## src/rtl/priority_encoder_scan_display.sv

```systemverilog
// ============================================================================
// Module   : priority_encoder_scan_display
// Brief    : Synchronised highest-index priority encoder with popcount,
//            scanned onto four digits of an 8-digit seven-segment display.
// Revision : 1.0
// ============================================================================
`default_nettype none

module priority_encoder_scan_display #(
    parameter int N     = 16,
    parameter int CNT_W = 18,
    localparam int IW   = (N < 2) ? 1 : $clog2(N),
    localparam int PW   = $clog2(N + 1)
) (
    input  logic          clk,
    input  logic          reset,
    input  logic [N-1:0]  w,
    input  logic          hold,
    output logic [IW-1:0] y,
    output logic          z,
    output logic [PW-1:0] cnt,
    output logic [6:0]    sseg,
    output logic [7:0]    AN,
    output logic          DP
);

    localparam logic [6:0] C_DASH  = 7'b0111111;
    localparam logic [6:0] C_BLANK = 7'h7F;

    logic [N-1:0]     r_s1, r_s2;
    logic [IW-1:0]    r_y;
    logic             r_z;
    logic [PW-1:0]    r_cnt;
    logic [CNT_W-1:0] r_scan;
    logic [7:0]       r_an;
    logic [6:0]       r_sseg;

    logic [IW-1:0]    w_y;
    logic [PW-1:0]    w_cnt;
    logic [1:0]       w_digit;
    logic [7:0]       w_y8, w_c8;
    logic [3:0]       w_nib;
    logic             w_dash;
    logic [7:0]       w_an;
    logic [6:0]       w_sseg;

    function automatic logic [6:0] hex7(input logic [3:0] v);
        case (v)
            4'h0: hex7 = 7'b1000000;
            4'h1: hex7 = 7'b1111001;
            4'h2: hex7 = 7'b0100100;
            4'h3: hex7 = 7'b0110000;
            4'h4: hex7 = 7'b0011001;
            4'h5: hex7 = 7'b0010010;
            4'h6: hex7 = 7'b0000010;
            4'h7: hex7 = 7'b1111000;
            4'h8: hex7 = 7'b0000000;
            4'h9: hex7 = 7'b0010000;
            4'hA: hex7 = 7'b0001000;
            4'hB: hex7 = 7'b0000011;
            4'hC: hex7 = 7'b1000110;
            4'hD: hex7 = 7'b0100001;
            4'hE: hex7 = 7'b0000110;
            default: hex7 = 7'b0001110;
        endcase
    endfunction

    // Ascending scan: the last set bit seen is the highest-priority one.
    always_comb begin
        w_y   = '0;
        w_cnt = '0;
        for (int i = 0; i < N; i++) begin
            if (r_s2[i]) begin
                w_y = IW'(i);
            end
            w_cnt = w_cnt + PW'(r_s2[i]);
        end
    end

    always_comb begin
        w_digit          = r_scan[CNT_W-1 -: 2];
        w_y8             = '0;
        w_y8[IW-1:0]     = r_y;
        w_c8             = '0;
        w_c8[PW-1:0]     = r_cnt;
        w_an             = 8'hFF;
        w_nib            = 4'h0;
        w_dash           = 1'b0;
        case (w_digit)
            2'd0: begin w_an = 8'hFE; w_nib = w_y8[3:0]; w_dash = ~r_z; end
            2'd1: begin w_an = 8'hFD; w_nib = w_y8[7:4]; w_dash = ~r_z; end
            2'd2: begin w_an = 8'hFB; w_nib = w_c8[3:0]; end
            default: begin w_an = 8'hF7; w_nib = w_c8[7:4]; end
        endcase
        w_sseg = w_dash ? C_DASH : hex7(w_nib);
    end

    // Anode and segment registers share an edge so the two never disagree.
    always_ff @(posedge clk) begin
        if (reset) begin
            r_s1   <= '0;
            r_s2   <= '0;
            r_y    <= '0;
            r_z    <= 1'b0;
            r_cnt  <= '0;
            r_scan <= '0;
            r_an   <= 8'hFF;
            r_sseg <= C_BLANK;
        end else begin
            r_s1 <= w;
            r_s2 <= r_s1;
            if (!hold) begin
                r_y   <= w_y;
                r_z   <= |r_s2;
                r_cnt <= w_cnt;
            end
            r_scan <= r_scan + CNT_W'(1);
            r_an   <= w_an;
            r_sseg <= w_sseg;
        end
    end

    assign y    = r_y;
    assign z    = r_z;
    assign cnt  = r_cnt;
    assign sseg = r_sseg;
    assign AN   = r_an;
    assign DP   = 1'b1;

endmodule

`default_nettype wire

```

## config.mk

```make
export PLATFORM = asap7
export DESIGN_NAME = priority_encoder_scan_display
export DESIGN_NICKNAME = d
export VERILOG_FILES = /design/src/rtl/priority_encoder_scan_display.sv
export SDC_FILE = /design/constraint.sdc
export NUM_CORES = 1
export LEC_CHECK = 0
export ABC_AREA = 1
export BUFFER_PORTS_ARGS = -buffer_cell BUFx2_ASAP7_75t_R
export CAP_MARGIN = 25
export CORE_MARGIN = 2
export CORE_UTILIZATION = 29
export CORNER = TC
export DETAILED_ROUTE_END_ITERATION = 7
export MAX_ROUTING_LAYER = M5
export PLACE_DENSITY_LB_ADDON = 0.12
export SYNTH_ARGS = -nofsm -noshare
export SYNTH_HDL_FRONTEND = slang
export SYNTH_SLANG_ARGS = --single-unit
```

## constraint.sdc

```tcl
# times in ps, capacitances in fF
create_clock -name clk -period 441 [get_ports clk]
set_input_delay 44.1 -clock clk [delete_from_list [all_inputs] [get_ports clk]]
set_output_delay 44.1 -clock clk [all_outputs]
set_load 3 [all_outputs]
```

# [Word-level counts from Yosys, hierarchy flattened]
# Memories as Yosys holds them, arrays and structs flattened.
# Cells that the tools add are included.
[totals] regBits=75 rom_bits=112 in_bits=19 out_inout_bits=26 word_cells=52 mem_count=1
[op_classes] n_addsub=16 eq_ne=2 muxes=19 n_bitwise=1 n_reduce_logical=4
[memory_table] name="(name not given)" depth=16 word_bits=7 read_ports=1 rd_ports_with_merged_regs=0 write_ports=0 line="48" source="case (v)"
[op_table] op="4-bit two-way mux" n=14
[op_table] op="5-bit by 1-bit adder with 5-bit output" n=11
[op_table] op="4-bit one-hot mux with 3 select lines" n=2
[op_table] op="18-bit by 1-bit adder with 18-bit output, second input constant" n=1
[op_table] op="16-bit OR reduction" n=1
[op_table] op="7-bit two-way mux" n=1
[op_table] op="4-bit by 1-bit adder with 5-bit output" n=1
[op_table] op="3-bit by 1-bit adder with 4-bit output" n=1
[op_table] op="2-bit OR reduction" n=2
[op_table] op="2-bit by 1-bit adder with 3-bit output" n=1
[op_table] op="1-bit by 1-bit adder with 2-bit output" n=1
[op_table] op="2-bit by 1-bit equality test with 1-bit output, second input constant" n=1
[op_table] op="2-bit equality test, second input constant" n=1
[op_table] op="2-bit zero test" n=1
[op_table] op="1-bit two-way mux" n=2
[op_table] op="1-bit inverter" n=1

# [Depth between registers and ports, before layout]
# Gate-level depths: netlist (run 1).
[depth] depth_word=15 depth_mapped=12 depth_no_buf=12

# [Worst setup path before layout (run 1)]
# No wires, ideal clock.
[synth_path] kind="register to register" from="reg r_s2[7]" to="reg r_cnt[1] (netlist: cnt[1])" arrival_ps=469.6 slack_ps=-47.6 path_stages_with_launch=12 n_path_buf=0 cell_sequence="DFFHQNx1 -> FAx1 -> INVx1 -> FAx1 -> INVx1 -> FAx1 -> INVx1 -> FAx1 -> NAND2x1 -> FAx1 -> OA21x2 -> OA21x2"
[synth_between] elab_chain_cells=9
[synth_rtl] item="start, declared" line="30" source="logic [N-1:0] r_s1, r_s2;"
[synth_rtl] item="start signal, assigned" line="111" source="r_s2 <= r_s1;"
[synth_rtl] item="5-bit by 1-bit adder with 5-bit output (9 in series)" line="76" source="w_cnt = w_cnt + PW'(r_s2[i]);"
[synth_rtl] item="named net w_cnt[1]" line="39" source="logic [PW-1:0] w_cnt;"
[synth_rtl] item="end signal, assigned" line="115" source="r_cnt <= w_cnt;"
[synth_rtl] item="end, declared" line="33" source="logic [PW-1:0] r_cnt;"
# The timed path passes the listed nets, and every way through them passes these cells.
# A chain may end at the register's enable or synchronous reset.

# [Final worst setup path (run 1)]
[layout_path] from="reg r_s2[11]" to="reg r_cnt[3] (netlist: cnt[3])"
[layout_between] elab_chain_cells=5
[layout_rtl] item="5-bit by 1-bit adder with 5-bit output (5 in series)" line="76"
# Every way passes these cells.

==> impl_metrics.json, run 1 <==
{
  "slew_viol_final": 0,
  "synthFlopType": "DFFHQNx1",
  "p_leak_uw": 0.0466,
  "syn_area_sq_um": 46.2,
  "slowest_delay_ps": 63,
  "yosys_warnings": 1,
  "gp_congestion": 0.559,
  "r2r_end": "cnt[3]$_SDFFE_PP0N_",
  "max_freq_mhz": 2040,
  "clockBufferDepth": 2,
  "period_share": 1.11,
  "start_kind": "flop",
  "cap_violations": 0,
  "portBuffers": 39,
  "drive_gt1_frac": 0.392,
  "num_rows": 46,
  "reg2reg_slack_ps": -50,
  "hp-class": "input pin to flop",
  "htree_levels": 3,
  "initial_core_util": 0.297,
  "cts_made_buffers": 9,
  "status": "finished with violations",
  "r2r-start": "r_s2[11]$_SDFF_PP0_",
  "critPathMaxFanout": 3,
  "synthToLayoutAreaGrowth_pct": 19.8,
  "netlist_instances": 349,
  "async_reset_ff_frac": 0,
  "grt_max_degree": 28,
  "powerDensity_mw_per_mm2": 7960,
  "die_w_microns": 16.6,
  "tightest_slew_ps": 161,
  "layout.cells.non_filler": 515,
  "end_kind": "flop",
  "core_sq_um": 156,
  "synth_cell_types": 35,
  "violations": "negative setup slack",
  "min_period_ps": 491,
  "clock_latency_ps": 63,
  "ys_ff_latch": 71,
  "rsz0062_at_grt": "true",
  "power_uw": 441,
  "ios": 45,
  "antennaDiodeCount": 0,
  "dieArea_sq_um": 276,
  "syn-mean-instance-area_sq_um": 0.133,
  "worst-setup-path-type": "flop to flop",
  "whs_path_depth": 2,
  "dp_hpwl_microns": 582,
  "vdd_drop_max_mv": 1.72,
  "drc": 0,
  "final_area_sq_um": 55.4,
  "grt_pass1_wl_microns": 1260,
  "avgViaCountPerCell": 5.08,
  "slew_headroom": 0.498,
  "hold_start": "hold",
  "seq_area_frac_synth": 0.448,
  "numClockSinks": 71,
  "final_cell_mix": "71 x DFFHQNx1, 61 x INVx1, 55 x BUFx2, 28 x NOR2x1, 26 x AND2x2",
  "post_drt_wl_per_cell_microns": 1.42,
  "dr.pass1.iters": 4,
  "rr_worst_depth": 12,
  "vias": 2615,
  "worst_hold_slack_ps": 13.3,
  "setup_tns_ps": -165,
  "grt-ovfl-total": 0,
  "final_common_cell": "DFFHQNx1",
  "grt_usage": 0.0459,
  "place_inst": 482,
  "layout.nets": 447,
  "setup_ws_ps": -50.3,
  "totalWireLength_microns": 730,
  "crit_arrival_ps": 551,
  "required_ps": 501,
  "whs_endpoint": "y[3]$_SDFFE_PP0N_",
  "finalClockSkew_ps": 3.49,
  "path_cells": "INVx2, FAx1, FAx1, INVx1, FAx1, INVx1, FAx1, NAND2x1, MAJx2, AO21x1, XNOR2x2, OA21x2",
  "drt_iter0_drc": 46,
  "first_global_vias": 2666,
  "hold_violations": 0,
  "ant_nets": 0,
  "path_common_cell": "FAx1",
  "cts_tree": "built",
  "root_buffer": "BUFx4",
  "placed_area_sq_um": 52.0,
  "setup_viol": 4,
  "clkTransAtPathRegs_ps": 23,
  "crit_slowest_cell": "FAx1",
  "dieHeight_microns": 16.6
}
critical path: cells and delay by family, from the launching register on:
family                   cells  cell delay (ps)
flip-flops                   1               62
adder cells (fa/ha/maj)      5              258
AND/OR/NAND/NOR              1               36
XOR/XNOR                     1               34
AO/OA/AOI/OAI                2               42
buffers and inverters        3               54
cell usage after synthesis (2+ instances only):
library cell | n | share of area
NAND2x1 | 25 | 0.047
NAND3x2 | 2 | 0.013
AND3x1 | 12 | 0.023
XNOR2x2 | 2 | 0.0069
OA21x2 | 23 | 0.051
BUFx2 | 13 | 0.020
AND4x1 | 3 | 0.0066
INVx1 | 63 | 0.060
DFFHQNx1 | 71 | 0.45
OR3x1 | 9 | 0.017
INVx2 | 3 | 0.0038
AOI221x1 | 2 | 0.0088
OAI21x1 | 12 | 0.030
AO21x1 | 9 | 0.017
AOI21x1 | 6 | 0.015
AO21x2 | 2 | 0.0044
AND3x2 | 3 | 0.0066
FAx1 | 10 | 0.044
NOR2x2 | 6 | 0.019
XOR2x2 | 3 | 0.010
AND2x2 | 26 | 0.049
NOR2x1 | 28 | 0.053
NAND2x2 | 4 | 0.013
what timing repair did:
action | 4_1_cts | 5_1_grt
setup endpoints to repair | 5 | 5
pin swaps | 0 | 0
cloned | 0 | 0
endpoints found under the hold margin | 16 | 0
setup buffers | 1 | 1
hold buffers | 16 | 0
gates resized for setup | 0 | 1
report_power, final:
part / switching (uW) / internal [uW]
Clock: 69.2 / 88.5
Combinational: 41.0 / 38.9
Sequential: 4.99 / 198
Total: 115 / 326
cell type report:
class	count	area, sq um
fillers	756	100
multi-input cells	197	21.5
flip-flops and latches	71	20.7
repair buffers	68	5.21
inverters	66	2.96
well taps	92	2.68
clock buffers	14	2.00
tie cells	5	0.219
clock inverters	2	0.175
layer usage:
layer	wire, microns	global-route usage	part of all wire
M7	0	-	0
M5	22	0.0116	0.030
M4	58	0.0227	0.079
M6	0	-	0
M2	314	0.0742	0.43
M3	335	0.0646	0.46
stage by stage:
step	util	worst slack [ps]
2_1_floorplan	-	-46.1
3_3_place_gp	0.334	-57.8
3_5_place_dp	0.334	-60.5
4_1_cts	0.356	-59.1
5_1_grt	0.356	-78.0
6_report	0.356	-50.3
logic make-up (layout without fill, tap and decap cells):
kind of cell,after synthesis,in the layout,share of synthesized area
simple gates,122,122,0.258
other cells,1,5,0.000946
buf+inv,80,150,0.0870
compound gates,59,59,0.142
fa+ha+maj,11,11,0.0470
xor+xnor,5,5,0.0173
flops,71,71,0.448
sequential cells by signal, summed over array words and instances (netlist names):
signal	count
AN	4
r_s1	16
z	1
r_scan	18
r_s2	16
y	4
sseg	7
cnt	5
how the worst max path moves through the flow:
stage,startpoint,endpoint
after CTS,r_s2[11]$_SDFF_PP0_,cnt[1]$_SDFFE_PP0N_
after floorplan,r_s2[7]$_SDFF_PP0_,cnt[1]$_SDFFE_PP0N_
after global placement,r_s2[11]$_SDFF_PP0_,cnt[1]$_SDFFE_PP0N_
after global routing,r_s2[11]$_SDFF_PP0_,cnt[1]$_SDFFE_PP0N_
after detailed placement,r_s2[11]$_SDFF_PP0_,cnt[1]$_SDFFE_PP0N_
final,r_s2[11]$_SDFF_PP0_,cnt[3]$_SDFFE_PP0N_
Note: power is estimated with default switching activity, not from simulation.
==> inputs of run 2 (changes only) <==
Settings changed: BUFFER_PORTS_ARGS -buffer_cell BUFx2_ASAP7_75t_R to default, DONT_BUFFER_PORTS from default to 1, REMOVE_ABC_BUFFERS from default to 1, SLEW_MARGIN from default to 30.
==> run 2 against run 1 <==
  * The flow still finishes with violations (negative setup slack)
  * Register-to-register slack better by 18 ps
  * Sequential cell count unchanged
  * Power increased by 1.5%
  * Largest cell class unchanged
  * First-iteration DRC count increased by 24%
  * Sequential power barely moved
  * Setup slack improved by 18 ps
  * Utilization grew 0.93 points
  * Cell area increased by 2.6%
  * Critical path type unchanged
  * Die area unchanged
  * Sequential share of layout area is 0.95 points lower
  * Global-route usage grew 0.26 points
==> impl_metrics.json, run 2 (same netlist as run 1, synthesis figures left out) <==
{
  "hp-class": "input pin to flop",
  "hold_start": "reset",
  "period_share": 1.07,
  "tightest_slew_ps": 118,
  "max_freq_mhz": 2110,
  "setup_viol": 4,
  "num_rows": 46,
  "clkTransAtPathRegs_ps": 23,
  "hold_violations": 0,
  "dp_hpwl_microns": 595,
  "drt_iter0_drc": 57,
  "ios": 45,
  "path_common_cell": "FAx1",
  "whs_path_depth": 3,
  "setup_tns_ps": -101,
  "cts_made_buffers": 9,
  "dieHeight_microns": 16.6,
  "reg_top3": "r_scan (18), r_s1 (16), r_s2 (16)",
  "crit_slowest_cell": "FAx1",
  "power_uw": 447,
  "worst_hold_slack_ps": 6.75,
  "dr.pass1.iters": 3,
  "cap_violations": 0,
  "grt_util_m3": 0.0666,
  "status": "finished with violations",
  "vdd_drop_max_mv": 2.48,
  "synthToLayoutAreaGrowth_pct": 23.0,
  "start_kind": "flop",
  "wl_m3_microns": 345,
  "layout.nets": 466,
  "root_buffer": "BUFx4",
  "clock_latency_ps": 64,
  "grt.m2_usage": 0.0809,
  "htree_levels": 3,
  "required_ps": 501,
  "end_kind": "flop",
  "post_drt_wl_per_cell_microns": 1.49,
  "cts_tree": "built",
  "grt_max_degree": 28,
  "antennaDiodeCount": 0,
  "final_cell_mix": "74 x BUFx2, 71 x DFFHQNx1, 60 x INVx1, 28 x NOR2x1, 26 x AND2x2",
  "portBuffers": 0,
  "drt-m2-wl_microns": 363,
  "initial_core_util": 0.297,
  "final_common_cell": "BUFx2",
  "dieArea_sq_um": 276,
  "rr_worst_depth": 13,
  "slew_viol_final": 0,
  "m4WireLength_microns": 48,
  "path_cells": "INVx2, FAx1, FAx1, INVx1, FAx1, INVx1, FAx1, BUFx3, NAND2x2, MAJx2, AO21x1, XNOR2x2, OA21x2",
  "crit_arrival_ps": 534,
  "final_area_sq_um": 56.9,
  "grt_pass1_wl_microns": 1310,
  "vias": 2779,
  "numClockSinks": 71,
  "setup_ws_ps": -32.5,
  "placed_area_sq_um": 49.1,
  "gp_congestion": 0.561,
  "use_m4": 0.0173,
  "crit_path_start": "r_s2[13]$_SDFF_PP0_",
  "die_w_microns": 16.6,
  "slowest_delay_ps": 64,
  "drc": 0,
  "largest-register": "r_scan",
  "fillers": 777,
  "min_period_ps": 474,
  "r2r-start": "r_s2[13]$_SDFF_PP0_",
  "avgViaCountPerCell": 5.20,
  "powerDensity_mw_per_mm2": 7870,
  "rsz0062_at_grt": "true",
  "grt-ovfl-total": 0,
  "ant_nets": 0,
  "place_ws_ps": -59.7,
  "totalWireLength_microns": 794,
  "first_global_vias": 2854,
  "clockBufferDepth": 2,
  "critPathMaxFanout": 2,
  "largest_register_ffs": 18,
  "violations": "negative setup slack",
  "busiest_layer": "M2",
  "slew_headroom": 0.632,
  "core_sq_um": 156,
  "drive_gt1_frac": 0.423,
  "grt_usage": 0.0485,
  "p_leak_uw": 0.0489,
  "worst-setup-path-type": "flop to flop",
  "finalClockSkew_ps": 3.94
}
run 2: worst paths after layout:
check | slack [ps] | end
worst max-delay path | -33 | cnt[3]$_SDFFE_PP0N_
worst min-delay path | 7 | r_s2[3]$_SDFF_PP0_
worst max register to register | -33 | cnt[3]$_SDFFE_PP0N_
worst min register to register | 53 | r_scan[10]$_SDFF_PP0_
run 2: critical path: cells and delay by family (launching register included):
kind,cells,cell delay (ps)
buffers and inverters,4,80
XOR/XNOR,1,35
adder cells (fa/ha/maj),5,238
AO/OA/AOI/OAI,2,42
flip-flops,1,59
AND/OR/NAND/NOR,1,14
run 2: layout make-up:
class / instances / area, sq um / area share
well taps: 92 / 2.68 / 0.0472
multi-input cells: 197 / 21.5 / 0.379
clock inverters: 3 / 0.219 / 0.00385
repair buffers: 87 / 6.55 / 0.115
tie cells: 5 / 0.219 / 0.00385
inverters: 66 / 2.97 / 0.0523
flip-flops and latches: 71 / 20.7 / 0.364
clock buffers: 13 / 1.98 / 0.0349
run 2: metrics by stage:
step,util,std cells
floorplan,-,339
global placement,0.315,443
detailed placement,0.315,443
CTS,0.365,533
global route,0.365,534
finish,0.365,534
run 2: power by group:
| group | switching (uW) | internal, uW | leakage, uW | total, uW |
|---|---|---|---|---|
| logic | 42.0 | 41.2 | 0.0301 | 83.2 |
| clock network | 70.5 | 90.6 | 0.00294 | 161 |
| registers | 4.87 | 198 | 0.0159 | 203 |
run 2: per-layer routing:
metal / vias to the layer above / part of all wire
M1: 1222 / -
M2: 1448 / 0.46
M3: 77 / 0.43
M4: 32 / 0.060
M5: 0 / 0.045
M6: 0 / 0
M7: - / 0
run 2: what timing repair did:
| action | 4_1_cts | 5_1_grt |
|---|---|---|
| endpoints found under the setup margin | 5 | 5 |
| resized for setup | 2 | 1 |
| hold buffers | 73 | 0 |
| setup buffers | 2 | 1 |
| pin swaps | 5 | 1 |
| hold endpoints to repair | 45 | 0 |
==> inputs of run 3 (changes only) <==
==> constraint.sdc (replaced) <==
# times in ps, capacitances in fF
create_clock -name clk -period 441 [get_ports clk]
set_input_delay 44.1 -clock clk [delete_from_list [all_inputs] [get_ports clk]]
set_output_delay 44.1 -clock clk [all_outputs]
set_load 10 [all_outputs]
==> run 3 against run 2 <==
  * Sequential power is essentially flat
  * Register-to-register slack got worse by 9 ps
  * Sequential cell count stayed put
  * The run still ends with negative setup slack unresolved
==> impl_metrics.json, run 3 (same netlist as run 1, synthesis figures left out) <==
{
  "htree_levels": 3,
  "r2r-start": "r_s2[13]$_SDFF_PP0_",
  "grt_pass1_wl_microns": 1350,
  "tightest_slew_ps": 126,
  "dr.pass1.iters": 4,
  "critPathMaxFanout": 2,
  "dieArea_sq_um": 276,
  "ant_nets": 0,
  "wl_m3_microns": 348,
  "gp_congestion": 0.562,
  "crit_arrival_ps": 533,
  "violations": "negative setup slack",
  "drt-m2-wl_microns": 365,
  "antennaDiodeCount": 0,
  "largest-register": "r_scan",
  "worst-setup-path-type": "flop to flop",
  "layout.nets": 463,
  "dp_hpwl_microns": 597,
  "use_m4": 0.0189,
  "totalWireLength_microns": 812,
  "crit_family": "adder cells",
  "setup_ws_ps": -41.3,
  "path_cells": "INVx2, FAx1, FAx1, INVx1, FAx1, INVx1, FAx1, BUFx3, NAND2x2, FAx1, OA21x2, OA21x2",
  "p_leak_uw": 0.0483,
  "finalClockSkew_ps": 3.72,
  "crit_slowest_cell": "FAx1",
  "largest_register_ffs": 18,
  "clock_latency_ps": 63,
  "hold_start": "reset",
  "grt_usage": 0.0497,
  "r2r_end": "cnt[1]$_SDFFE_PP0N_",
  "slew_headroom": 0.605,
  "whs_path_depth": 3,
  "dieHeight_microns": 16.6,
  "slew_viol_final": 0,
  "grt-ovfl-total": 0,
  "period_share": 1.09,
  "busiest_layer": "M2",
  "required_ps": 492,
  "rr_worst_depth": 12,
  "drive_gt1_frac": 0.419,
  "reg2reg_slack_ps": -41,
  "cts_made_buffers": 9,
  "vdd_drop_max_mv": 2.06,
  "power_uw": 454,
  "die_w_microns": 16.6,
  "drc": 0,
  "path_buf_inv": 4,
  "min_period_ps": 482,
  "slowest_delay_ps": 64,
  "final_cell_mix": "71 x DFFHQNx1, 71 x BUFx2, 60 x INVx1, 28 x NOR2x1, 26 x AND2x2",
  "reg_top3": "r_scan (18), r_s1 (16), r_s2 (16)",
  "post_drt_wl_per_cell_microns": 1.53,
  "max_freq_mhz": 2070,
  "hp-class": "input pin to flop",
  "first_global_vias": 2907,
  "start_kind": "flop",
  "status": "finished with violations",
  "worst_hold_slack_ps": 6.36,
  "synthToLayoutAreaGrowth_pct": 22.3,
  "vias": 2780,
  "num_rows": 46,
  "layout.cells.non_filler": 531,
  "m4WireLength_microns": 62,
  "drt_iter0_drc": 79,
  "clockBufferDepth": 2,
  "whs_endpoint": "r_s2[2]$_SDFF_PP0_",
  "rsz0062_at_grt": "true",
  "cap_violations": 0,
  "setup_tns_ps": -154,
  "core_sq_um": 156,
  "clkTransAtPathRegs_ps": 22,
  "root_buffer": "BUFx4",
  "grt_util_m3": 0.0671,
  "powerDensity_mw_per_mm2": 8040,
  "setup_viol": 5,
  "place_inst": 443,
  "portBuffers": 0,
  "cts_tree": "built",
  "ios": 45,
  "numClockSinks": 71,
  "end_kind": "flop",
  "path_common_cell": "FAx1",
  "grt.m2_usage": 0.0832,
  "avgViaCountPerCell": 5.24,
  "hold_violations": 0,
  "initial_core_util": 0.297,
  "grt_max_degree": 28
}
run 3: metal layers:
metal  vias up  share of wire
M7           -              0
M6           0              0
M5           0          0.046
M4          42          0.076
M3          92           0.43
M2        1430           0.45
M1        1216              -
run 3: worst max path at each step:
stage / from / endpoint / slack, ps / cells after the start
3_5_place_dp: r_s2[13]$_SDFF_PP0_ / cnt[1]$_SDFFE_PP0N_ / -61 / 11
6_report: r_s2[13]$_SDFF_PP0_ / cnt[1]$_SDFFE_PP0N_ / -41 / 12
3_3_place_gp: r_s2[5]$_SDFF_PP0_ / cnt[1]$_SDFFE_PP0N_ / -54 / 11
2_1_floorplan: r_s2[7]$_SDFF_PP0_ / cnt[1]$_SDFFE_PP0N_ / -50 / 11
5_1_grt: r_s2[13]$_SDFF_PP0_ / cnt[1]$_SDFFE_PP0N_ / -69 / 12
4_1_cts: r_s2[13]$_SDFF_PP0_ / cnt[1]$_SDFFE_PP0N_ / -40 / 12
run 3: worst register-to-register path, stage delays in order, from the launching register on:
cell      delay, ps
DFFHQNx1         60
INVx2            17
FAx1             58
FAx1             64
INVx1            20
FAx1             49
INVx1            20
FAx1             43
BUFx3            27
NAND2x2          15
FAx1             48
OA21x2           28
OA21x2           21
run 3: power breakdown:
part	switching [uW]	internal (uW)	leakage, uW
sequential	4.89	198	0.0159
combinational	57.3	47.5	0.0299
clock	66.2	80.1	0.00252
total	128	326	0.0483
run 3: cell type report:
class	instances	area, sq um
Clock buffer	15	1.90
Clock inverter	1	0.0729
Fill cell	773	99.0
Inverter	66	2.97
Multi-Input combinational cell	197	21.5
Sequential cell	71	20.7
Tap cell	92	2.68
Tie cell	5	0.219
Timing Repair Buffer	84	6.47
run 3: through the flow:
step | worst slack (ps) | instance area [sq um] | utilization
floorplan | -49.9 | 45.3 | -
global placement | -53.9 | 49.1 | 0.315
detailed placement | -61.4 | 49.1 | 0.315
CTS | -40.5 | 56.3 | 0.362
global route | -69.2 | 56.6 | 0.363
finish | -41.3 | 56.6 | 0.363
run 3: what timing repair did:
action,in CTS,in global routing
pin swaps,4,1
hold buffers,68,0
hold endpoints to repair,44,0
endpoints found under the setup margin,5,5
setup buffers,2,2
resized for setup,3,2
